--- config.mk ---
export PLATFORM = asap7
export DESIGN_NAME = demux_channel_scheduler
export DESIGN_NICKNAME = d
export VERILOG_FILES = /design/src/rtl/demux_channel_scheduler.sv
export SDC_FILE = /design/constraint.sdc
export NUM_CORES = 1
export LEC_CHECK = 0
export BUFFER_PORTS_ARGS = -buffer_cell BUFx2_ASAP7_75t_R
export CORE_MARGIN = 1
export CORE_UTILIZATION = 50
export CORNER = TC
export DETAILED_ROUTE_END_ITERATION = 16
export PLACE_DENSITY = 0.71
export SETUP_SLACK_MARGIN = 2.0
export SLEW_MARGIN = 20
export SYNTH_ARGS = -nofsm -noshare
export SYNTH_HDL_FRONTEND = slang
export SYNTH_SLANG_ARGS = --single-unit
export TNS_END_PERCENT = 100
--- constraint.sdc ---
# times in ps, capacitances in fF
create_clock -name clk -period 710 [get_ports clk]
set_input_delay 71 -clock clk [delete_from_list [all_inputs] [get_ports clk]]
set_output_delay 71 -clock clk [all_outputs]
set_load 2 [all_outputs]
--- src/rtl/demux_channel_scheduler.sv ---
// Buffers {channel, data} requests in a small FIFO and plays each one out on the
// 1:4 demux inputs (a, s1, s0) for DWELL cycles, back-to-back and in arrival order.
module demux_channel_scheduler #(
    parameter int DEPTH = 4,
    parameter int DWELL = 2,
    parameter int LVL_W = 3
) (
    input  logic             clk,
    input  logic             rst_n,
    input  logic             in_valid,
    output logic             in_ready,
    input  logic [1:0]       in_ch,
    input  logic             in_data,
    output logic             a,
    output logic             s1,
    output logic             s0,
    output logic             strobe,
    output logic             busy,
    output logic [LVL_W-1:0] level
);

    localparam int PTR_W  = $clog2(DEPTH);
    localparam int DCNT_W = (DWELL > 1) ? $clog2(DWELL) : 1;

    // Handshake: a request transfers at a rising edge where in_valid && in_ready;
    // the source holds {in_ch, in_data} stable until that edge.

    typedef enum logic {IDLE, DRIVE} state_t;

    logic [2:0]        mem_q [DEPTH];
    logic [PTR_W-1:0]  wr_ptr_q, wr_ptr_d;
    logic [PTR_W-1:0]  rd_ptr_q, rd_ptr_d;
    logic [LVL_W-1:0]  level_q, level_d;
    logic [DCNT_W-1:0] dcnt_q;
    state_t            state_q;
    logic              a_q, s1_q, s0_q, strobe_q;
    logic              push, pop;
    logic [2:0]        head;

    assign in_ready = (level_q != LVL_W'(DEPTH));
    assign push     = in_valid && in_ready;
    // Pop decision uses the pre-edge level, so a same-edge push is never bypassed.
    assign pop      = (level_q != '0) && ((state_q == IDLE) || (dcnt_q == '0));
    assign head     = mem_q[rd_ptr_q];

    always_comb begin
        wr_ptr_d = wr_ptr_q;
        rd_ptr_d = rd_ptr_q;
        level_d  = level_q;
        if (push) begin
            wr_ptr_d = wr_ptr_q + PTR_W'(1);
        end
        if (pop) begin
            rd_ptr_d = rd_ptr_q + PTR_W'(1);
        end
        if (push && !pop) begin
            level_d = level_q + LVL_W'(1);
        end else if (pop && !push) begin
            level_d = level_q - LVL_W'(1);
        end
    end

    always_ff @(posedge clk) begin
        if (push) begin
            mem_q[wr_ptr_q] <= {in_ch, in_data};
        end
    end

    always_ff @(posedge clk) begin
        if (!rst_n) begin
            wr_ptr_q <= '0;
            rd_ptr_q <= '0;
            level_q  <= '0;
            dcnt_q   <= '0;
            state_q  <= IDLE;
            a_q      <= 1'b0;
            s1_q     <= 1'b0;
            s0_q     <= 1'b0;
            strobe_q <= 1'b0;
        end else begin
            wr_ptr_q <= wr_ptr_d;
            rd_ptr_q <= rd_ptr_d;
            level_q  <= level_d;
            strobe_q <= 1'b0;
            case (state_q)
                IDLE: begin
                    if (pop) begin
                        {s1_q, s0_q, a_q} <= head;
                        strobe_q          <= 1'b1;
                        dcnt_q            <= DCNT_W'(DWELL - 1);
                        state_q           <= DRIVE;
                    end else begin
                        a_q <= 1'b0;
                    end
                end
                DRIVE: begin
                    if (dcnt_q != '0) begin
                        dcnt_q <= dcnt_q - DCNT_W'(1);
                    end else if (pop) begin
                        {s1_q, s0_q, a_q} <= head;
                        strobe_q          <= 1'b1;
                        dcnt_q            <= DCNT_W'(DWELL - 1);
                    end else begin
                        // Selects keep their last value so the demux output settles low.
                        a_q     <= 1'b0;
                        state_q <= IDLE;
                    end
                end
                default: state_q <= IDLE;
            endcase
        end
    end

    assign a      = a_q;
    assign s1     = s1_q;
    assign s0     = s0_q;
    assign strobe = strobe_q;
    assign busy   = (state_q == DRIVE);
    assign level  = level_q;

endmodule

==> results.ini, run 1 <==
[run_status]
outcome = finished, final reports clean

[critical_path]
cp_max_fo = 8
max_stage_delay_ps = 92
ff2ff_path_depth = 8
start_kind = register
arrival_ps = 379
cp-end-kind = register
cpMostUsedCell = AND2x2
critical_path_class = register to register
crit_chain = NAND2x1 > OA21x2 > AND2x2 > FAx1 > AND2x2 > AO33x2 > XNOR2x1 > AND2x4
cpMaxStageDelayCell = DFFHQNx1
cp.required_ps = 754

[run]
cap_violations = 0

[placed_design]
dp_cells = 180
dp_hpwl_um = 200
gp_congestion = 0.478
placed_area_um2 = 19.6
pre_cts_slack_ps = 380
port_buffers = 14

[cts]
post_cts_resized = 0
htree_levels = 1
clock-sinks = 27
cts_setup_buffers = 0
cts_tree = done
ctsLongestPathBuffers = 2
cts_inserted_buffers = 3
clock_latency_ps = 50
clk_pin_slew_worst_paths_ps = 44
ctsHoldBuffers = 0
cts-root-buf = BUFx2

[die]
die_area_um2 = 63.0
ios = 15
die_x_um = 7.94
initial_utilization = 0.528
die_y_um = 7.94
coreArea_um2 = 33.4
rows = 21

[timing]
setup_ws_ps = 374
finalCritPeriodShare = 0.473
rsz0062_at_grt = false
max_freq_mhz = 2980
fin_worst_skew_ps = 5.04
slew_headroom = 0.719
worstMarginPinSlew_ps = 90.0
drv_slew = 0
hold_viol_final = 0
hold_ws_ps = 39.5
setup_viol = 0
fin_crit_ps = 336
setup_tns_ps = 0

[synthesis]
seq_area_frac_synth = 0.447
yosysTopAreaCell = DFFHQNx1
synth.area.top_cells = DFFHQNx1 (45%), AO21x1 (7.5%), NOR2x1 (5.5%)
yosys_warnings = 1
syn_area_um2 = 17.6
synthesis.nets = 134
synth-seq-cells = 27
syn_inst = 127
synth_top_area_frac = 0.447
avgSynthCellArea_um2 = 0.139
synthDistinctLibCells = 26

[cells_and_area]
drive_gt1_frac = 0.331
insertedDiodeCount = 0
multiInputGateArea_um2 = 8.75
n_fill_cell = 180
area_growth_pct = 12.7
seqCellArea_um2 = 7.87
final_cell_mix = DFFHQNx1 (27), BUFx2 (18), INVx1 (16)
layout_commonest_cell = DFFHQNx1
nNetsFinal = 150
finish.instance_area_um2 = 19.9
final_cells = 184

[route]
antenna_left = 0
first_pass_iters = 2
num_vias = 1050
routed_via_density = 5.71
drt_iter0_drc = 23
drc = 0
wirelength_um = 250
wl_per_cell_um = 1.36

[worst_hold_path]
hold_class = input pin to register
hold_depth = 2

[power]
p_seq_frac = 0.463
internal_power_uw = 143
p_per_area_nw_per_um2 = 11000
p_clk_frac = 0.084
switching_share = 0.346
combPwrFrac = 0.452
p_switching_uw = 75.3
p_leak_nw = 15.2
irDropWorstVdd_uv = 4870

[grt]
grt_max_degree = 15
grt_usage = 0.0550
overflow = 0
grt_pass1_wl_um = 433
grt_pass1_vias = 1070

-- per-layer routing --
| metal | wire (um) | track usage |
|---|---|---|
| M2 | 101 | 0.118 |
| M3 | 126 | 0.113 |
| M4 | 12 | 0.0145 |
| M5 | 10 | 0.0236 |
| M6 | 0 | 0 |
| M7 | 0 | 0 |
-- final cells by class --
type	count	share of cell area
clock buffer	4	0.0147
multi-input combinational	81	0.441
sequential	27	0.396
tap	42	0.0617
timing repair buffer	14	0.0514
inverter	16	0.0352
-- cell usage after synthesis, drive strengths merged --
library cell / count
AND2: 7
NAND3: 1
XNOR2: 4
AO33: 1
OA21: 3
OR3: 3
AO21: 15
AND3: 9
INV: 16
BUF: 3
XOR2: 1
OAI21: 2
AND4: 2
OA211: 6
NOR2: 11
NAND2: 9
AO32: 1
FA: 1
AOI211: 1
DFFHQN: 27
OR2: 4
-- flip-flops by register name (all words and copies together), names as in the netlist, named ones only --
register	flops
wr_ptr_q	2
level	3
busy	1
a	1
mem_q	12
s1	1
strobe	1
dcnt_q	1
s0	1
rd_ptr_q	2
-- path summary, 6_finish.rpt --
| path | from | slack, ps | endpoint |
|---|---|---|---|
| max | level[1] | 374 | level[2] |
| min | in_ch[0] | 40 | mem_q[0][1] |
| max reg2reg | level[1] | 374 | level[2] |
| min reg2reg | mem_q[3][1] | 64 | mem_q[3][1] |
-- worst max-delay path, delay by kind of cell, from the launching register on --
| family | cells | cell delay (ps) |
|---|---|---|
| adders and majority gates | 1 | 28 |
| xor gates and xnor gates | 1 | 23 |
| and+or+nand+nor | 4 | 110 |
| DFF | 1 | 92 |
| AOI/OAI and AO/OA | 2 | 74 |
-- power by group through the flow --
stage	registers, mW	clock network (mW)	logic, mW
after floorplan	0.0982	0	0.0909
after global placement	0.103	0	0.0976
after detailed placement	0.103	0	0.0987
after CTS	0.101	0.0189	0.0990
after global routing	0.102	0.0200	0.103
final	0.101	0.0184	0.0986
-- cell families after synthesis --
family / Yosys count / share of synthesized area
AND/OR/NAND/NOR: 46 / 0.268
AO/OA/AOI/OAI: 29 / 0.170
flip-flops: 27 / 0.447
buffers and inverters: 19 / 0.0563
XOR/XNOR: 5 / 0.0472
adder cells (fa/ha/maj): 1 / 0.0116
-- through the flow --
| step | total power, mW | util |
|---|---|---|
| finish | 0.218 | 0.595 |
| global route | 0.226 | 0.595 |
| CTS | 0.219 | 0.595 |
| detailed placement | 0.202 | 0.586 |
| global placement | 0.201 | 0.586 |
| floorplan | 0.189 | - |
Note: power is estimated with default switching activity, not from simulation.
==> run 2: changes to the inputs <==
Settings changed: PLACE_DENSITY 0.71 to 0.74.
Clock period 710 ps to 290 ps, I/O delays scaled along.
==> results.ini, run 2 (synthesized netlist as in run 1, its figures left out) <==
[cells_and_area]
nNetsFinal = 159  ; was 150
layout_commonest_cell = DFFHQNx1  ; unchanged
drive_gt1_frac = 0.391  ; was 0.331
final_cells = 193  ; was 184
regMostFlops = mem_q  ; unchanged
largest_reg_flops = 12  ; unchanged
insertedDiodeCount = 0  ; unchanged
final_core_util = 0.620  ; was 0.595
area_growth_pct = 17.5  ; was 12.7%
finish.instance_area_um2 = 20.7  ; was 19.9 um2
final_cell_mix = DFFHQNx1 (25), BUFx2 (21), INVx1 (16)  ; was DFFHQNx1 (27), BUFx2 (18), INVx1 (16)

[placed_design]
port_buffers = 14  ; unchanged
placed_area_um2 = 20.1  ; was 19.6 um2
dp_cells = 185  ; was 180
gp_congestion = 0.480  ; was 0.478
dp_hpwl_um = 206  ; was 200 um

[critical_path]
setup.worst_path.end = level[2]  ; unchanged
max_stage_delay_ps = 86  ; was 92 ps
r2r_slack_ps = 2  ; was 374 ps
cp_max_fo = 4  ; was 8
ff2ff_path_depth = 8  ; unchanged
arrival_ps = 331  ; was 379 ps
worstReg2RegEnd = level[2]  ; unchanged
cp-startpoint = level[1]  ; unchanged
cp.depth = 8  ; unchanged
critical_path_class = register to register  ; unchanged
crit_family = simple AND/OR/NAND/NOR gates  ; unchanged
cpMaxStageDelayCell = DFFHQNx2  ; was DFFHQNx1
cp.required_ps = 334  ; was 754 ps
cpMostUsedCell = AND2x2  ; unchanged
crit_chain = NAND2x2 > OA21x2 > AND2x2 > FAx1 > AND2x2 > AO33x2 > XNOR2x1 > AND2x4  ; was NAND2x1 > OA21x2 > AND2x2 > FAx1 > AND2x2 > AO33x2 > XNOR2x1 > AND2x4
start_kind = register  ; unchanged
path_buf_inv = 0  ; unchanged
worstReg2RegStart = level[1]  ; unchanged
cp-end-kind = register  ; unchanged

[timing]
finalCritPeriodShare = 0.992  ; was 0.473
drv_slew = 0  ; unchanged
fin_crit_ps = 288  ; was 336 ps
setup_viol = 0  ; unchanged
hold_viol_final = 0  ; unchanged
slew_headroom = 0.724  ; was 0.719
max_freq_mhz = 3470  ; was 2980 MHz
fin_worst_skew_ps = 4.24  ; was 5.04 ps
worstMarginPinSlew_ps = 88.3  ; was 90.0 ps
rsz0062_at_grt = true  ; was false

[run_status]
outcome = finished, final reports clean  ; unchanged

[grt]
grt_pass1_wl_um = 429  ; was 433 um
grt_usage = 0.0544  ; was 0.0550
overflow = 0  ; unchanged
grt_pass1_vias = 1085  ; was 1070
use_m2 = 0.114  ; was 0.118
grt_busiest_layer = M2  ; unchanged
grt_use_m3 = 0.111  ; was 0.113
grt_max_degree = 15  ; unchanged
m4_usage = 0.0158  ; was 0.0145

[worst_hold_path]
hold_class = input pin to register  ; unchanged
hold_depth = 2  ; unchanged

[power]
combPwrFrac = 0.476  ; was 0.452
p_leak_nw = 16.3  ; was 15.2 nW
switching_share = 0.343  ; was 0.346
internal_power_uw = 364  ; was 143 uW
power_uw = 554  ; was 218 uW
p_switching_uw = 190  ; was 75.3 uW
p_clk_frac = 0.081  ; was 0.084
p_per_area_nw_per_um2 = 26800  ; was 11000 nW/um2
irDropWorstVdd_uv = 12300  ; was 4870 uV
p_seq_frac = 0.443  ; was 0.463

[route]
wl_per_cell_um = 1.35  ; was 1.36 um
antenna_left = 0  ; unchanged
drc = 0  ; unchanged
wirelength_um = 260  ; was 250 um
drt_iter0_drc = 12  ; was 23
num_vias = 1100  ; was 1050
first_pass_iters = 2  ; unchanged
routed_via_density = 5.70  ; was 5.71

[cts]
ctsLongestPathBuffers = 2  ; unchanged
cts-root-buf = BUFx2  ; unchanged
cts_inserted_buffers = 3  ; unchanged
cts_tree = done  ; unchanged
clk_pin_slew_worst_paths_ps = 42  ; was 44 ps
clock-sinks = 27  ; unchanged
clock_latency_ps = 50  ; about the same
post_cts_resized = 0  ; unchanged
htree_levels = 1  ; unchanged

[run]
cap_violations = 0  ; unchanged

[die]
die_y_um = 7.94  ; unchanged
rows = 21  ; unchanged
die_x_um = 7.94  ; unchanged
die_area_um2 = 63.0  ; unchanged
coreArea_um2 = 33.4  ; unchanged
ios = 15  ; unchanged
initial_utilization = 0.528  ; unchanged

[run 2: cell types whose count changed in the layout (fill, tap and decap cells not counted)]
| cell | change |
|---|---|
| DFFHQNx1 | -2 |
| NAND2x2 | +1 |
| BUFx3 | +6 |
| NAND2x1 | -1 |
| DFFHQNx2 | +2 |
| BUFx2 | +3 |
[run 2: power groups by stage]
stage | registers, mW | clock network [mW] | logic [mW]
2_1_floorplan | 0.243 | 0 | 0.223
3_3_place_gp | 0.252 | 0 | 0.255
3_5_place_dp | 0.253 | 0 | 0.259
4_1_cts | 0.245 | 0.0457 | 0.265
5_1_grt | 0.249 | 0.0483 | 0.276
6_report | 0.245 | 0.0450 | 0.264
[run 2: worst min-delay path by stage]
stage	from	to
CTS	rst_n	s0
global route	rst_n	s0
finish	rst_n	s1
global placement	in_ch[0]	mem_q[0][1]
floorplan	rst_n	strobe
detailed placement	in_ch[1]	mem_q[0][2]
[run 2: repair_timing]
| action | CTS | global route |
|---|---|---|
| pin swaps | 0 | 1 |
| hold endpoints to repair | 10 | 0 |
| hold buffers | 3 | 0 |
| setup buffers | 1 | 0 |
| endpoints found under the setup margin | 1 | 1 |
[run 2: through the flow]
| stage | hold slack (ps) | setup TNS, ps | setup WS, ps |
|---|---|---|---|
| final | 6.92 | 0 | 2.18 |
| after global routing | 5.09 | -3.01 | -3.01 |
| after CTS | 6.64 | 0 | 3.18 |
| after detailed placement | 59.3 | -1.09 | -1.09 |
| after global placement | 59.2 | 0 | 5.78 |
| after floorplan | 32.2 | -8.50 | -8.50 |
[run 2: cell type report]
cell class	count	area (um2)
repair buffers	23	1.76
clock buffers	4	0.292
multi-input cells	81	8.81
well taps	42	1.22
inverters	16	0.700
fillers	206	12.7
flip-flops and latches	27	7.90
[run 2: worst reg2reg max path: stages (launching register included)]
cell	delay, ps
DFFHQNx2	86
NAND2x2	22
OA21x2	27
AND2x2	22
FAx1	23
AND2x2	27
AO33x2	39
XNOR2x1	15
AND2x4	21
[run 2: routing by layer]
metal	vias up	part of all wire	routed length, um
M3	42	0.49	127
M4	13	0.065	17
M5	0	0.042	11
M6	0	0	0
M2	583	0.40	104
M1	462	-	-
M7	-	0	0
==> run 3: changes to the inputs <==
Settings changed: CORE_ASPECT_RATIO set to 1.75, PLACE_DENSITY 0.74 to 0.71.
Clock period 290 ps to 319 ps, I/O delays scaled along.
==> results.ini, run 3 (synthesized netlist as in run 1, its figures left out) <==
[cts]
clock-sinks = 27  ; unchanged
post_cts_resized = 0  ; unchanged
htree_levels = 1  ; unchanged
clock_latency_ps = 51  ; was 50 ps
cts_inserted_buffers = 3  ; unchanged
clk_pin_slew_worst_paths_ps = 45  ; was 42 ps
ctsLongestPathBuffers = 2  ; unchanged
cts_tree = done  ; unchanged
cts-root-buf = BUFx2  ; unchanged

[placed_design]
pre_cts_slack_ps = 15.8  ; was -1.09 ps
gp_congestion = 0.498  ; was 0.480
dp_hpwl_um = 205  ; was 206 um
port_buffers = 14  ; unchanged

[die]
coreArea_um2 = 33.5  ; was 33.4 um2
rows = 28  ; was 21
initial_utilization = 0.526  ; was 0.528
die_y_um = 9.85  ; was 7.94 um
ios = 15  ; unchanged
die_x_um = 6.49  ; was 7.94 um
die_area_um2 = 63.9  ; was 63.0 um2

[grt]
grt_pass1_vias = 1106  ; was 1085
grt_pass1_wl_um = 446  ; was 429 um
grt_max_degree = 16  ; was 15
grt_usage = 0.0536  ; was 0.0544
overflow = 0  ; unchanged

[cells_and_area]
n_fill_cell = 196  ; was 206
area_growth_pct = 19.0  ; was 17.5%
layout_commonest_cell = DFFHQNx1  ; unchanged
multiInputGateArea_um2 = 8.75  ; was 8.81 um2
insertedDiodeCount = 0  ; unchanged
drive_gt1_frac = 0.362  ; was 0.391
largest_reg_flops = 12  ; unchanged
final_cell_mix = DFFHQNx1 (27), BUFx2 (20), INVx1 (16)  ; was DFFHQNx1 (25), BUFx2 (21), INVx1 (16)
seqCellArea_um2 = 7.87  ; was 7.90 um2
nNetsFinal = 157  ; was 159
regMostFlops = mem_q  ; unchanged

[timing]
setup_tns_ps = 0  ; unchanged
setup_viol = 0  ; unchanged
hold_ws_ps = 8.77  ; was 6.92 ps
drv_slew = 0  ; unchanged
worstMarginPinSlew_ps = 85.2  ; was 88.3 ps
max_freq_mhz = 3280  ; was 3470 MHz
hold_viol_final = 0  ; unchanged
fin_crit_ps = 305  ; was 288 ps
finalCritPeriodShare = 0.956  ; was 0.992
rsz0062_at_grt = false  ; was true
fin_worst_skew_ps = 5.14  ; was 4.24 ps
setup_ws_ps = 14.0  ; was 2.18 ps
slew_headroom = 0.734  ; was 0.724

[power]
p_leak_nw = 16.1  ; was 16.3 nW
irDropWorstVdd_uv = 6540  ; was 12300 uV
p_per_area_nw_per_um2 = 24000  ; was 26800 nW/um2
combPwrFrac = 0.458  ; was 0.476
p_clk_frac = 0.104  ; was 0.081
switching_share = 0.336  ; was 0.343
internal_power_uw = 335  ; was 364 uW
p_switching_uw = 169  ; was 190 uW
p_seq_frac = 0.438  ; was 0.443

[route]
routed_via_density = 5.20  ; was 5.70
num_vias = 1066  ; was 1100
antenna_left = 0  ; unchanged
first_pass_iters = 2  ; unchanged
drt_iter0_drc = 20  ; was 12
wl_per_cell_um = 1.22  ; was 1.35 um
wl_m3_um = 138  ; was 127 um
m4_length_um = 12  ; was 17 um
m2_length_um = 90  ; was 104 um
drc = 0  ; unchanged
wirelength_um = 250  ; was 260 um

[critical_path]
cpMostUsedCell = AND2x2  ; unchanged
max_stage_delay_ps = 85  ; was 86 ps
cp.required_ps = 364  ; was 334 ps
crit_chain = NAND2x1 > OA21x2 > AND2x2 > FAx1 > AND2x2 > AO33x2 > XNOR2x1 > AND2x4  ; was NAND2x2 > OA21x2 > AND2x2 > FAx1 > AND2x2 > AO33x2 > XNOR2x1 > AND2x4
critical_path_class = register to register  ; unchanged
cpMaxStageDelayCell = DFFHQNx1  ; was DFFHQNx2
cp_max_fo = 4  ; unchanged
crit_family = simple AND/OR/NAND/NOR gates  ; unchanged
start_kind = register  ; unchanged
cp-end-kind = register  ; unchanged
path_buf_inv = 0  ; unchanged
arrival_ps = 350  ; was 331 ps

[worst_hold_path]
hold_class = input pin to register  ; unchanged

[run]
cap_violations = 0  ; unchanged

[run_status]
outcome = finished, final reports clean  ; unchanged

[run 3: changes by cell type in the layout (fill, tap and decap cells not counted), sizes merged]
| cell | delta |
|---|---|
| BUF | -2 |
[run 3: layer usage]
metal | global-route usage | up-vias | share of wire
M7 | 0 | - | 0
M6 | 0 | 0 | 0
M5 | 0.0205 | 0 | 0.032
M4 | 0.0159 | 10 | 0.048
M3 | 0.125 | 28 | 0.55
M2 | 0.0956 | 570 | 0.36
M1 | - | 458 | -
[run 3: metrics by stage]
| stage | total power [mW] | cells | cell area (um2) | util |
|---|---|---|---|---|
| floorplan | 0.421 | 127 | 17.6 | - |
| global placement | 0.455 | 198 | 20.3 | 0.607 |
| detailed placement | 0.457 | 198 | 20.3 | 0.607 |
| CTS | 0.507 | 205 | 21.0 | 0.626 |
| global route | 0.524 | 205 | 21.0 | 0.626 |
| finish | 0.504 | 205 | 21.0 | 0.626 |
[run 3: worst paths after layout]
kind	from	endpoint	slack, ps	cells past startpoint
setup / recovery	level[0]	level[2]	14	8
hold reg to reg	mem_q[3][1]	mem_q[3][1]	64	2
hold / removal	rst_n	register	9	2
setup reg to reg	level[0]	level[2]	14	8
[run 3: area by class of cell]
| class | count | share of cell area |
|---|---|---|
| Multi-Input combinational cell | 81 | 0.417 |
| Sequential cell | 27 | 0.376 |
| Clock buffer | 4 | 0.0202 |
| Tap cell | 56 | 0.0779 |
| Timing Repair Buffer | 21 | 0.0758 |
| Inverter | 16 | 0.0334 |
[run 3: power groups by stage]
stage               registers (mW)  logic (mW)  clock network (mW)
floorplan                    0.218       0.202                   0
global placement             0.227       0.229                   0
detailed placement           0.227       0.230                   0
CTS                          0.222       0.232              0.0532
global route                 0.225       0.243              0.0559
finish                       0.221       0.231              0.0522
[run 3: worst reg2reg max path: stages, from the launching register on]
cell	delay [ps]
DFFHQNx1	85
NAND2x1	35
OA21x2	30
AND2x2	22
FAx1	24
AND2x2	30
AO33x2	39
XNOR2x1	15
AND2x4	20
[run 3: repair_timing]
action                    CTS  global route
hold buffers                3             0
hold endpoints to repair   10             0
setup buffers               0             0
